The PDK used here is ASAP7 with modified .lib files: the timing, capacitance and power values were changed, while the .lef, .gds and wire RC files are unchanged. All results below are for the modified .lib, and differ from what the original PDK gives.

$ cat config.mk
export PLATFORM = asap7
export DESIGN_NAME = ssk_kdf_seq
export DESIGN_NICKNAME = d
export VERILOG_FILES = /design/src/rtl/ssk_kdf_seq.sv
export SDC_FILE = /design/constraint.sdc
export NUM_CORES = 2
export LEC_CHECK = 0
export BUFFER_PORTS_ARGS = -buffer_cell BUFx2_ASAP7_75t_R
export CORE_AREA = 1 1 39.1 39.3
export CORNER = TC
export CTS_BUF_LIST = BUFx4_ASAP7_75t_R
export DETAILED_ROUTE_END_ITERATION = 10
export DIE_AREA = 0 0 40.1 40.3
export HOLD_SLACK_MARGIN = 3.0
export MAX_ROUTING_LAYER = M5
export PLACE_DENSITY = 0.53
export SLEW_MARGIN = 10
export SYNTH_ARGS = -nofsm -noshare
export SYNTH_HDL_FRONTEND = slang
export SYNTH_SLANG_ARGS = --single-unit
export TC_NLDM_LIB_FILES = /design/modified/asap7sc7p5t_AO_RVT_TT_nldm_211120.lib /design/modified/asap7sc7p5t_INVBUF_RVT_TT_nldm_220122.lib /design/modified/asap7sc7p5t_OA_RVT_TT_nldm_211120.lib /design/modified/asap7sc7p5t_SIMPLE_RVT_TT_nldm_211120.lib /design/modified/asap7sc7p5t_SEQ_RVT_TT_nldm_220123.lib
$ cat constraint.sdc
# times in ps, capacitances in fF
create_clock -name clk -period 240 [get_ports clk]
set_input_delay 48 -clock clk [delete_from_list [all_inputs] [get_ports clk]]
set_output_delay 48 -clock clk [all_outputs]
set_load 1 [all_outputs]
$ cat src/rtl/ssk_kdf_seq.sv
`default_nettype none
// ==========================================================================
// ssk_kdf_seq : P_hash key-block sequencer feeding the session-key memory.
//   Optional watchdog macro: SSK_KDF_TMO_EN.        Revision 1.0
// ==========================================================================
module ssk_kdf_seq #(
  parameter int AW       = 4,
  parameter int DW       = 384,
  parameter int NBLK_MAX = 4
`ifdef SSK_KDF_TMO_EN
  ,
  parameter int TMO_CYC  = 1024
`endif
) (
  input  logic          clk,
  input  logic          rst,
  input  logic          start,
  input  logic [AW-1:0] num_blk,
  input  logic          clr_ssk,
  input  logic          ss_expire,
  output logic          hm_start,
  output logic          hm_phase,
  output logic [DW-1:0] hm_a,
  input  logic          hm_done,
  input  logic [DW-1:0] hm_dout,
  output logic          ssk_wr,
  output logic [AW-1:0] ssk_addr,
  output logic [DW-1:0] mac,
  output logic          busy,
  output logic          done,
  output logic          err
);

  localparam logic [2:0] S_IDLE   = 3'd0;
  localparam logic [2:0] S_A_REQ  = 3'd1;
  localparam logic [2:0] S_A_WAIT = 3'd2;
  localparam logic [2:0] S_P_REQ  = 3'd3;
  localparam logic [2:0] S_P_WAIT = 3'd4;
  localparam logic [2:0] S_WR     = 3'd5;
  localparam logic [2:0] S_DONE   = 3'd6;

  localparam logic [AW-1:0] NBLK_MAX_W = AW'(NBLK_MAX);
  localparam logic [AW-1:0] ONE_W      = AW'(1);

  logic [2:0]    state_q, state_d;
  logic [AW-1:0] num_q, num_d;
  logic [AW-1:0] blk_idx_q, blk_idx_d;
  logic [AW-1:0] addr_q, addr_d;
  logic [DW-1:0] a_q, a_d;
  logic [DW-1:0] mac_q, mac_d;
  logic          err_q, err_d;

  logic abort;
  logic start_ok;
  logic last_blk;
  logic in_wait;
  logic tmo_hit;

  assign abort    = clr_ssk | ss_expire;
  assign start_ok = (num_blk != '0) && (num_blk <= NBLK_MAX_W);
  assign last_blk = (blk_idx_q == (num_q - ONE_W));
  assign in_wait  = (state_q == S_A_WAIT) || (state_q == S_P_WAIT);

`ifdef SSK_KDF_TMO_EN
  localparam int            TW       = $clog2(TMO_CYC + 1);
  localparam logic [TW-1:0] TMO_LAST = TW'(TMO_CYC - 1);

  logic [TW-1:0] tmo_q, tmo_d;

  // Counter is held at zero outside the WAIT states, so each WAIT starts fresh.
  always_comb begin
    tmo_d = '0;
    if (in_wait) begin
      tmo_d = tmo_q + TW'(1);
    end
  end

  assign tmo_hit = in_wait && !hm_done && (tmo_q == TMO_LAST);

  always_ff @(posedge clk) begin
    if (rst) begin
      tmo_q <= '0;
    end else begin
      tmo_q <= tmo_d;
    end
  end
`else
  assign tmo_hit = 1'b0;
`endif

  always_comb begin
    state_d   = state_q;
    num_d     = num_q;
    blk_idx_d = blk_idx_q;
    addr_d    = addr_q;
    a_d       = a_q;
    mac_d     = mac_q;
    err_d     = 1'b0;

    case (state_q)
      S_IDLE: begin
        if (start) begin
          if (start_ok) begin
            num_d     = num_blk;
            blk_idx_d = '0;
            state_d   = S_A_REQ;
          end else begin
            err_d = 1'b1;
          end
        end
      end
      S_A_REQ:  state_d = S_A_WAIT;
      S_A_WAIT: begin
        if (hm_done) begin
          a_d     = hm_dout;
          state_d = S_P_REQ;
        end
      end
      S_P_REQ:  state_d = S_P_WAIT;
      S_P_WAIT: begin
        if (hm_done) begin
          mac_d   = hm_dout;
          addr_d  = blk_idx_q;
          state_d = S_WR;
        end
      end
      S_WR: begin
        if (last_blk) begin
          state_d = S_DONE;
        end else begin
          blk_idx_d = blk_idx_q + ONE_W;
          state_d   = S_A_REQ;
        end
      end
      S_DONE:   state_d = S_IDLE;
      default:  state_d = S_IDLE;
    endcase

    if (tmo_hit) begin
      state_d   = S_IDLE;
      blk_idx_d = '0;
      addr_d    = '0;
      a_d       = '0;
      mac_d     = '0;
      err_d     = 1'b1;
    end

    // Abort wins over everything, including a pending start or timeout.
    if (abort) begin
      state_d   = S_IDLE;
      blk_idx_d = '0;
      addr_d    = '0;
      a_d       = '0;
      mac_d     = '0;
      err_d     = 1'b0;
    end
  end

  always_ff @(posedge clk) begin
    if (rst) begin
      state_q   <= S_IDLE;
      num_q     <= '0;
      blk_idx_q <= '0;
      addr_q    <= '0;
      a_q       <= '0;
      mac_q     <= '0;
      err_q     <= 1'b0;
    end else begin
      state_q   <= state_d;
      num_q     <= num_d;
      blk_idx_q <= blk_idx_d;
      addr_q    <= addr_d;
      a_q       <= a_d;
      mac_q     <= mac_d;
      err_q     <= err_d;
    end
  end

  assign busy     = (state_q != S_IDLE);
  assign hm_start = ((state_q == S_A_REQ) || (state_q == S_P_REQ)) && !abort;
  assign hm_phase = (state_q == S_P_REQ) || (state_q == S_P_WAIT);
  assign ssk_wr   = (state_q == S_WR) && !abort;
  assign done     = (state_q == S_DONE) && !abort;
  assign err      = err_q;
  assign hm_a     = a_q;
  assign mac      = mac_q;
  assign ssk_addr = addr_q;

endmodule
`default_nettype wire

$ cat asap7_excerpts/config.mk
# Excerpt of asap7/config.mk
# A value set with ?= is a default, which the design's own settings replace.
export DONT_USE_CELLS          = *x1p*_ASAP7* *xp*_ASAP7*
export DONT_USE_CELLS          += SDF* ICG*
export IO_PLACER_H             ?= M4
export IO_PLACER_V             ?= M5
export MIN_ROUTING_LAYER       ?= M2
export MIN_CLK_ROUTING_LAYER   ?= M4
export MAX_ROUTING_LAYER       ?= M7
$ cat asap7_excerpts/tech.lef
# Excerpt of asap7/lef/asap7_tech_1x_201209.lef
LAYER M2
  TYPE ROUTING ;
  DIRECTION HORIZONTAL ;
  WIDTH 0.018 ;
  PITCH 0.045 0.036 ;
END M2
LAYER M3
  TYPE ROUTING ;
  DIRECTION VERTICAL ;
  PITCH 0.036 ;
  WIDTH 0.018 ;
END M3
LAYER M4
  TYPE ROUTING ;
  DIRECTION HORIZONTAL ;
  PITCH 0.048 ;
  WIDTH 0.024 ;
END M4
LAYER M5
  TYPE ROUTING ;
  DIRECTION VERTICAL ;
  PITCH 0.048 ;
  WIDTH 0.024 ;
END M5
LAYER M6
  TYPE ROUTING ;
  DIRECTION HORIZONTAL ;
  PITCH 0.064 ;
  WIDTH 0.032 ;
END M6
LAYER M7
  TYPE ROUTING ;
  DIRECTION VERTICAL ;
  PITCH 0.064 ;
  WIDTH 0.032 ;
  TYPE ROUTING ;
  DIRECTION VERTICAL ;
END M7
# Excerpt of asap7/lef/asap7sc7p5t_28_R_1x_220121a.lef
SITE asap7sc7p5t
  CLASS CORE ;
  SIZE 0.054 BY 0.270 ;
END asap7sc7p5t
$ cat asap7_excerpts/setRC.tcl
# Excerpt of asap7/setRC.tcl
# Resistance in kohm and capacitance in fF, per um of wire. Final timing uses extracted values instead.
set_layer_rc -layer M2 -resistance 4.62311E-02 -capacitance 1.84542E-01
set_layer_rc -layer M3 -resistance 3.63251E-02 -capacitance 1.53955E-01
set_layer_rc -layer M4 -resistance 2.03083E-02 -capacitance 1.89434E-01
set_layer_rc -layer M5 -resistance 1.93005E-02 -capacitance 1.71593E-01
set_layer_rc -layer M6 -resistance 1.18619E-02 -capacitance 1.76146E-01
set_layer_rc -layer M7 -resistance 1.25311E-02 -capacitance 1.47030E-01
set_wire_rc -signal -resistance 3.23151E-02 -capacitance 1.73323E-01
set_wire_rc -clock -resistance 5.13971E-02 -capacitance 1.44549E-01
$ cat asap7_excerpts/modified/cells.lib
/* modified .lib: these are not the original PDK's values */
/* An excerpt, not the whole library; the values are the modified ones that the flow read. Cells:
   for some kinds of gate, the type with the most total area after synthesis. Some cells of the
   worst setup path after layout are included. Some of that path's arcs have their delay table, with
   only the index points near the path's slews and loads. The other tables are samples, cut to their
   first index points. Units and nominal conditions, the same in each file, are given once. Other
   cells, attributes and tables are omitted. */
/* /design/modified/asap7sc7p5t_AO_RVT_TT_nldm_211120.lib (modified) */
library (asap7sc7p5t_AO_RVT_TT_nldm_211120) {
  delay_model : table_lookup;
  capacitive_load_unit (1,ff);
  leakage_power_unit : "1pW";
  time_unit : "1ps";
  voltage_unit : "1V";
  nom_voltage : 0.7;
  lu_table_template (delay_template_7x7_x1) {
    variable_1 : input_net_transition;
    variable_2 : total_output_net_capacitance;
  }
  cell (AOI21x1_ASAP7_75t_R) {
    area : 0.11664;
    leakage_power () {
      value : 364.372;
    }
    pin (Y) {
      direction : output;
      function : "(!A1 * !B) + (!A2 * !B)";
      max_capacitance : 23.04;
      timing () {
        related_pin : "A1";
        timing_sense : negative_unate;
        timing_type : combinational;
        cell_rise (delay_template_7x7_x1) {
          index_1 ("5, 10, 20");
          index_2 ("0.36, 0.72, 1.44");
          values ( \
            "10.4445, 12.3977, 16.1508", \
            "12.0387, 13.9734, 17.749", \
            "14.4174, 16.7465, 20.9422" \
          );
        }
      }
    }
    pin (A1) {
      direction : input;
      capacitance : 0.878891;
    }
    pin (A2) {
      direction : input;
      capacitance : 0.760998;
    }
    pin (B) {
      direction : input;
      capacitance : 0.896152;
    }
  }
}
/* /design/modified/asap7sc7p5t_INVBUF_RVT_TT_nldm_220122.lib (modified) */
library (asap7sc7p5t_INVBUF_RVT_TT_nldm_211120) {
  lu_table_template (delay_template_7x7_x1) {
    variable_1 : input_net_transition;
    variable_2 : total_output_net_capacitance;
  }
  cell (BUFx2_ASAP7_75t_R) {
    area : 0.0729;
    leakage_power () {
      value : 244.203;
    }
    pin (Y) {
      direction : output;
      function : "A";
      max_capacitance : 92.16;
    }
    pin (A) {
      direction : input;
      capacitance : 0.603735;
    }
  }
  cell (BUFx6f_ASAP7_75t_R) {
    area : 0.1458;
    pin (Y) {
      direction : output;
      function : "A";
      max_capacitance : 184.32;
      timing () {
        related_pin : "A";
        timing_sense : positive_unate;
        timing_type : combinational;
        cell_fall (delay_template_7x7_x1) {
          index_1 ("5, 10, 20");
          index_2 ("2.88, 5.76");
          values ( \
            "10.9405, 12.492", \
            "12.2032, 13.756", \
            "14.6697, 16.2004" \
          );
        }
      }
    }
    pin (A) {
      direction : input;
      capacitance : 1.35924;
    }
  }
  cell (INVx1_ASAP7_75t_R) {
    area : 0.04374;
    leakage_power () {
      value : 142.733;
    }
    pin (Y) {
      direction : output;
      function : "!A";
      max_capacitance : 46.08;
    }
    pin (A) {
      direction : input;
      capacitance : 0.51454;
    }
  }
  cell (INVx2_ASAP7_75t_R) {
    area : 0.05832;
    pin (Y) {
      direction : output;
      function : "!A";
      max_capacitance : 92.16;
      timing () {
        related_pin : "A";
        timing_sense : negative_unate;
        timing_type : combinational;
        cell_fall (delay_template_7x7_x1) {
          index_1 ("10, 20, 40");
          index_2 ("1.44, 2.88");
          values ( \
            "5.99398, 8.06828", \
            "7.86797, 10.6415", \
            "10.3318, 14.1653" \
          );
        }
      }
    }
    pin (A) {
      direction : input;
      capacitance : 0.990032;
    }
  }
}
/* /design/modified/asap7sc7p5t_OA_RVT_TT_nldm_211120.lib (modified) */
library (asap7sc7p5t_OA_RVT_TT_nldm_211120) {
  lu_table_template (delay_template_7x7_x1) {
    variable_1 : input_net_transition;
    variable_2 : total_output_net_capacitance;
  }
  power_lut_template (power_template_7x7_x1) {
    variable_1 : input_transition_time;
    variable_2 : total_output_net_capacitance;
  }
  cell (OA211x2_ASAP7_75t_R) {
    area : 0.11664;
    leakage_power () {
      value : 242.422;
    }
    pin (Y) {
      direction : output;
      function : "(A1 * B * C) + (A2 * B * C)";
      max_capacitance : 92.16;
      timing () {
        related_pin : "A1";
        timing_sense : positive_unate;
        timing_type : combinational;
        cell_rise (delay_template_7x7_x1) {
          index_1 ("5, 10");
          index_2 ("1.44, 2.88, 5.76");
          values ( \
            "19.2764, 22.3442, 27.4661", \
            "20.3089, 23.3804, 28.4963" \
          );
        }
      }
      internal_power () {
        related_pin : "C";
        when : "(!A1 * A2 * B)";
        rise_power (power_template_7x7_x1) {
          index_1 ("5, 10, 20");
          index_2 ("1.44, 2.88");
          values ( \
            "0.282799, 0.292088", \
            "0.279837, 0.289335", \
            "0.277727, 0.286497" \
          );
        }
      }
    }
    pin (A1) {
      direction : input;
      capacitance : 0.502735;
    }
    pin (A2) {
      direction : input;
      capacitance : 0.532415;
    }
    pin (B) {
      direction : input;
      capacitance : 0.405626;
    }
    pin (C) {
      direction : input;
      capacitance : 0.416588;
    }
  }
}
/* /design/modified/asap7sc7p5t_SIMPLE_RVT_TT_nldm_211120.lib (modified) */
library (asap7sc7p5t_SIMPLE_RVT_TT_nldm_211120) {
  lu_table_template (delay_template_7x7_x1) {
    variable_1 : input_net_transition;
    variable_2 : total_output_net_capacitance;
  }
  power_lut_template (power_template_7x7_x1) {
    variable_1 : input_transition_time;
    variable_2 : total_output_net_capacitance;
  }
  cell (AND3x1_ASAP7_75t_R) {
    area : 0.08748;
    leakage_power () {
      value : 256.938;
    }
    pin (Y) {
      direction : output;
      function : "(A * B * C)";
      max_capacitance : 46.08;
      timing () {
        related_pin : "A";
        timing_sense : positive_unate;
        timing_type : combinational;
        cell_rise (delay_template_7x7_x1) {
          index_1 ("5, 10");
          index_2 ("0.72, 1.44");
          values ( \
            "21.4651, 25.1719", \
            "22.735, 26.4881" \
          );
        }
      }
    }
    pin (A) {
      direction : input;
      capacitance : 0.501292;
    }
    pin (B) {
      direction : input;
      capacitance : 0.470063;
    }
    pin (C) {
      direction : input;
      capacitance : 0.469446;
    }
  }
  cell (NAND2x1_ASAP7_75t_R) {
    area : 0.08748;
    leakage_power () {
      value : 155.1;
    }
    pin (Y) {
      direction : output;
      function : "(!A) + (!B)";
      max_capacitance : 46.08;
      timing () {
        related_pin : "A";
        timing_sense : negative_unate;
        timing_type : combinational;
        cell_rise (delay_template_7x7_x1) {
          index_1 ("5, 10, 20");
          index_2 ("0.72, 1.44, 2.88");
          values ( \
            "10.9997, 14.1418, 20.2702", \
            "12.818, 16.0632, 22.1712", \
            "16.6957, 19.8798, 26.0634" \
          );
        }
      }
      internal_power () {
        related_pin : "B";
        rise_power (power_template_7x7_x1) {
          index_1 ("5, 10");
          index_2 ("0.72, 1.44, 2.88");
          values ( \
            "0.358706, 0.372975, 0.384532", \
            "0.344594, 0.355774, 0.368705" \
          );
        }
      }
    }
    pin (A) {
      direction : input;
      capacitance : 0.970379;
    }
    pin (B) {
      direction : input;
      capacitance : 0.970524;
    }
  }
  cell (NOR2x2_ASAP7_75t_R) {
    area : 0.1458;
    pin (Y) {
      direction : output;
      function : "(!A * !B)";
      max_capacitance : 92.16;
      timing () {
        related_pin : "B";
        timing_sense : negative_unate;
        timing_type : combinational;
        cell_rise (delay_template_7x7_x1) {
          index_1 ("5, 10, 20");
          index_2 ("1.44, 2.88");
          values ( \
            "10.0151, 13.5008", \
            "11.8692, 15.4481", \
            "14.9138, 19.212" \
          );
        }
      }
    }
    pin (A) {
      direction : input;
      capacitance : 1.98871;
    }
    pin (B) {
      direction : input;
      capacitance : 2.11235;
    }
  }
  cell (NOR3x1_ASAP7_75t_R) {
    area : 0.16038;
    leakage_power () {
      value : 148.961;
    }
    pin (Y) {
      direction : output;
      function : "(!A * !B * !C)";
      max_capacitance : 46.08;
    }
    pin (A) {
      direction : input;
      capacitance : 1.35532;
    }
    pin (B) {
      direction : input;
      capacitance : 1.31656;
    }
    pin (C) {
      direction : input;
      capacitance : 1.27226;
    }
  }
  cell (OR3x1_ASAP7_75t_R) {
    area : 0.08748;
    leakage_power () {
      value : 227.209;
    }
    pin (Y) {
      direction : output;
      function : "(A) + (B) + (C)";
      max_capacitance : 46.08;
    }
    pin (A) {
      direction : input;
      capacitance : 0.603339;
    }
    pin (B) {
      direction : input;
      capacitance : 0.564123;
    }
    pin (C) {
      direction : input;
      capacitance : 0.564415;
    }
  }
  cell (OR3x2_ASAP7_75t_R) {
    area : 0.10206;
    pin (Y) {
      direction : output;
      function : "(A) + (B) + (C)";
      max_capacitance : 92.16;
      timing () {
        related_pin : "A";
        timing_sense : positive_unate;
        timing_type : combinational;
        cell_fall (delay_template_7x7_x1) {
          index_1 ("5, 10, 20");
          index_2 ("1.44, 2.88");
          values ( \
            "35.9743, 40.5457", \
            "37.1394, 41.7013", \
            "39.9946, 44.5519" \
          );
        }
      }
    }
    pin (A) {
      direction : input;
      capacitance : 0.603289;
    }
    pin (B) {
      direction : input;
      capacitance : 0.562134;
    }
    pin (C) {
      direction : input;
      capacitance : 0.592079;
    }
  }
  cell (XOR2x2_ASAP7_75t_R) {
    area : 0.16038;
    leakage_power () {
      value : 478.59;
    }
    pin (Y) {
      direction : output;
      function : "(A * !B) + (!A * B)";
      max_capacitance : 92.16;
      timing () {
        related_pin : "A";
        timing_sense : positive_unate;
        timing_type : combinational;
        when : "!B";
        cell_rise (delay_template_7x7_x1) {
          index_1 ("5, 10, 20");
          index_2 ("1.44, 2.88");
          values ( \
            "22.3974, 26.1959", \
            "23.5703, 27.3662", \
            "25.7451, 29.5233" \
          );
        }
      }
    }
    pin (A) {
      direction : input;
      capacitance : 0.828753;
    }
    pin (B) {
      direction : input;
      capacitance : 0.874828;
    }
  }
}
/* /design/modified/asap7sc7p5t_SEQ_RVT_TT_nldm_220123.lib (modified) */
library (asap7sc7p5t_SEQ_RVT_TT_nldm_220123) {
  lu_table_template (delay_template_7x7) {
    variable_1 : input_net_transition;
    variable_2 : total_output_net_capacitance;
  }
  power_lut_template (passive_power_template_7x1) {
    variable_1 : input_transition_time;
  }
  cell (DFFHQNx1_ASAP7_75t_R) {
    area : 0.2916;
    leakage_power () {
      value : 303.253;
    }
    pin (QN) {
      direction : output;
      function : "IQN";
      max_capacitance : 46.08;
      timing () {
        related_pin : "CLK";
        timing_sense : non_unate;
        timing_type : rising_edge;
        cell_rise (delay_template_7x7) {
          index_1 ("10, 20, 40");
          index_2 ("1.44, 2.88");
          values ( \
            "41.1871, 47.2994", \
            "43.697, 49.8087", \
            "47.8573, 53.9734" \
          );
        }
      }
    }
    pin (CLK) {
      direction : input;
      capacitance : 0.460494;
      internal_power () {
        when : "(!D * !QN)";
        fall_power (passive_power_template_7x1) {
          index_1 ("5, 10, 20");
          values ( \
            "0.958308, 0.952576, 0.942725" \
          );
        }
      }
    }
    pin (D) {
      direction : input;
      capacitance : 0.542057;
    }
    ff (IQN,IQNN) {
      clocked_on : "CLK";
      next_state : "!D";
    }
  }
}
(results with the modified .lib)
The excerpt's cells in the synthesized netlist
{ "synth_cell_usage": {"columns": ["lib_cell", "count", "total_area_um2"], "rows": [
  ["DFFHQNx1", 784, 228.614],
  ["OA211x2", 778, 90.746],
  ["NAND2x1", 777, 67.972],
  ["INVx1", 785, 34.336],
  ["BUFx2", 218, 15.892],
  ["AND3x1", 7, 0.612],
  ["OR3x1", 6, 0.525],
  ["NOR3x1", 3, 0.481],
  ["XOR2x2", 3, 0.481],
  ["BUFx6f", 3, 0.437],
  ["AOI21x1", 2, 0.233],
  ["INVx2", 2, 0.117],
  ["OR3x2", 1, 0.102],
  ["types not in the excerpt (15)", 74, 7.348],
  ["all cells", 3443, 447.898]
]} }

Slew, load and delay along the final worst setup path
Loads are pin plus wire capacitance. Wire resistance can move a delay away from a plain table lookup.
{ "layout_launch": {"path_type": "reg2out", "launch_clk_at_ps": 84.0} }
{ "layout_arcs": {"columns": ["lib_cell", "pins", "edges", "wire_delay_in_ps", "input_transition_ps", "fanout", "output_load_fF", "cell_delay_ps"], "rows": [
  ["DFFHQNx1", "CLK to QN", "rise to rise", 0.0, 12.1, 2, 2.08, 44.3],
  ["INVx2", "A to Y", "rise to fall", 0.3, 23.8, 2, 2.33, 10.1],
  ["BUFx6f", "A to Y", "fall to fall", 0.2, 11.3, 2, 1.87, 11.9],
  ["OR3x2", "A to Y", "fall to fall", 0.2, 4.7, 2, 1.59, 36.3],
  ["BUFx3", "A to Y", "fall to fall", 0.1, 16.3, 2, 3.77, 16.4],
  ["NOR2x2", "B to Y", "fall to rise", 0.6, 9.8, 1, 0.83, 10.3],
  ["BUFx3", "A to Y", "rise to rise", 0.1, 13.0, 1, 2.15, 13.1]
]} }
{ "layout_capture": {"t_arrival_ps": 228.4, "t_required_ps": 192.0, "setup_slack_ps": -36.4} }

(results with the modified .lib)
==> results.toml <==
[run_status]
status = "complete, but fails checks"
violations = "setup timing"

[cts]
root_buffer = "BUFx4"
ctsLongestPathBuffers = 3
cts_sinks = 784
h-tree-depth = 4
cts_tree = "done"
clock_latency_ps = 84
clk_pin_slew_worst_paths_ps = 12
numCtsBuffers = 133

[sta]
maxSlewHeadroom_pct = 67.75
grt_setup_unrepaired = "yes"
fmax_mhz = 3618
worst_slew_pin_slew_ps = 103.2
post-route-min-period_ps = 276.4
finalSetupTns_ps = -7419
skew_ps = 6.491
hold_slack_ps = 14.96
slew_violations = 0
fin_crit_sh_pct = 115.2
hold_viol = 0
fin_ws_ps = -36.41
finalSetupViolations = 693

[detailed_routing]
drt_iter0_markers = 789
ant_nets = 0
wire_per_inst_um = 2.590
viasPerCell = 6.589
vias = 42862
drc = 0
wl_um = 16850
firstDrtPassIters = 4

[floorplan]
num_io_pins = 1172
coreArea_um2 = 1449
dieArea_um2 = 1616
num_rows = 141
die_y_um = 40.30
start_util_pct = 30.90
die_w_um = 40.10

[min_path]
hold_class = "input port to register"

[placed_design]
numPortBuffers = 1171
gp_congestion = 0.6734
dp_hpwl_um = 11850

[setup_path]
cp.arrival_ps = 228
end_kind = "output pin"
crit_required_ps = 192
cp-start-kind = "register"
crit_type = "register to output pin"
critPathMaxFanout = 2

[logic_synthesis]
synth_adder_area_share_pct = 0
yosysTopAreaCell = "DFFHQNx1"
ys_seq_area_share_pct = 51.04
netlist_instances = 3443
synth-xor-area-share_pct = 0.2214
synth_cell_types = 28
syn-num-nets = 3837
avgSynthCellArea_um2 = 0.1301
synth-seq-cells = 784
synth_comb_area_leader = "compound AO/OA/AOI/OAI gates"
netlist_area_um2 = 447.9
synth-compound-area-share_pct = 20.60
ys_warn_count = 1
synth_simple_gate_area_share_pct = 16.00
synth_top_area_share_pct = 51.04
synth_area_leaders = "DFFHQNx1 (51%), OA211x2 (20%), NAND2x1 (15%), INVx1 (7.7%), BUFx2 (3.5%)"

[final_layout]
fillCellCount = 7258
drive_gt1_share_pct = 64.39
area_growth_pct = 56.99
n_antenna_cell = 0
nets = 6461

[power_and_ir_drop]
power.density_nw_per_um2 = 14830
power.static_leakage_nw = 1399
worst_ir_drop_vdd_mv = 8.386
finalPower_mw = 10.42

[global_routing]
overflow = 0
grt_pass1_vias = 37651
grt_usage_pct = 15.03
grt_pass1_wl_um = 22960
grt_max_degree = 98

[job]
cap_violations = 0
-- path summary, 6_finish.rpt --
kind                                 from                    end  slack [ps]  depth (start not counted)
setup / recovery  state_q[1]$_SDFFE_PP0P_                 ssk_wr         -36                          6
setup reg to reg  state_q[0]$_SDFFE_PP0P_   mac[26]$_SDFFE_PP0P_         -30                         11
hold / removal                 hm_dout[5]    mac[5]$_SDFFE_PP0P_          15                          4
hold reg to reg     num_q[3]$_SDFFE_PP0P_  num_q[3]$_SDFFE_PP0P_          51                          2
-- logic make-up after synthesis --
kind of cell	after synthesis
DFF	784
buffers and inverters	1049
and+or+nand+nor	812
xor gates and xnor gates	6
AOI/OAI and AO/OA	792
-- power breakdown --
part	switching, mW	total [mW]	internal (mW)	leakage [nW]
clock network	1.47	3.10	1.63	40.3
logic	0.235	0.805	0.569	1130
registers	0.00158	6.52	6.52	226
-- placed cells by master (no fill, tap or decap), types with 2 or more instances in the layout --
cell	synthesis	final
AND2x2	2	2
AND3x1	7	7
AND4x2	2	2
AO21x1	2	2
AOI21x1	2	2
BUFx10	0	5
BUFx12f	0	106
BUFx16f	0	2
BUFx2	218	2432
BUFx3	41	67
BUFx4	0	155
BUFx4f	0	12
BUFx6f	3	104
CKINVDCx5p33	0	2
DFFHQNx1	784	784
INVx1	785	829
INVx2	2	28
INVx3	0	5
INVx4	0	5
INVx5	0	2
NAND2x1	777	544
NAND2x2	0	233
NOR2x1	3	2
NOR3x1	3	3
OA211x2	778	778
OA21x2	5	5
OAI21x1	4	4
OR2x2	3	3
OR3x1	6	5
OR3x2	1	2
OR4x1	3	2
OR5x1	3	3
XNOR2x1	2	2
XOR2x2	3	3
-- final cells by class --
type                            count  area [um2]  share of cell area, %
Inverter                          787       34.48                  4.904
Timing Repair Buffer             2751       232.0                  32.99
Multi-Input combinational cell   1610       178.6                  25.40
Clock inverter                     86       5.526                 0.7859
Tap cell                          353       10.29                  1.464
Sequential cell                   784       228.6                  32.51
Clock buffer                      134       13.68                  1.945
-- Yosys cell counts --
| master | instances |
|---|---|
| AND4x2 | 2 |
| AOI21x1 | 2 |
| NAND3x2 | 1 |
| AND2x2 | 2 |
| XOR2x2 | 3 |
| NOR2x1 | 3 |
| OA21x2 | 5 |
| BUFx3 | 41 |
| INVx2 | 2 |
| XNOR2x1 | 2 |
| INVx1 | 785 |
| OAI21x1 | 4 |
| AND4x1 | 1 |
| NAND2x1 | 777 |
| DFFHQNx1 | 784 |
| BUFx2 | 218 |
| OR3x2 | 1 |
| NOR3x1 | 3 |
| OR4x1 | 3 |
| AND3x1 | 7 |
| AO32x1 | 1 |
| XNOR2x2 | 1 |
| OR2x2 | 3 |
| OR5x1 | 3 |
| OR3x1 | 6 |
| BUFx6f | 3 |
| OA211x2 | 778 |
| AO21x1 | 2 |
-- critical path, stage by stage (launching register included) --
cell and delay (ps):
DFFHQNx1 44, INVx2 10, BUFx6f 12, OR3x2 36, BUFx3 16, NOR2x2 10, BUFx3 13
-- state kept, by name, indices dropped and copies added, names as in the netlist --
register,cells
blk_idx_q,4
err,1
hm_a,384
mac,384
num_q,4
ssk_addr,4
state_q,3
-- timing repair --
action	4_1_cts	5_1_grt
setup buffers	35	55
endpoints found under the setup margin	106	700
cloned	28	50
pin swaps	45	150
resized for setup	240	383
endpoints found under the hold margin	775	184
hold buffers	1031	235
-- per-layer routing --
metal / track usage, % / up-vias / wire [um]
M4: 6.794 / 779 / 2334
M7: - / - / 0
M2: 25.28 / 22651 / 6177
M3: 21.00 / 3212 / 7416
M5: 4.093 / 0 / 918
M1: - / 16220 / -
M6: - / 0 / 0
-- metrics by stage --
| step | utilization [%] | instance area [um2] | setup slack (ps) | cells |
|---|---|---|---|---|
| finish | 48.51 | 703.1 | -36.41 | 6505 |
| global route | 48.51 | 703.1 | -56.68 | 6505 |
| CTS | 45.33 | 657.0 | -65.55 | 6175 |
| detailed placement | 37.46 | 543.0 | -5.767 | 4861 |
| global placement | 37.46 | 543.0 | -4.830 | 4861 |
| floorplan | - | 447.9 | 8.718 | 3443 |
Note: power is estimated with default switching activity, not from simulation.
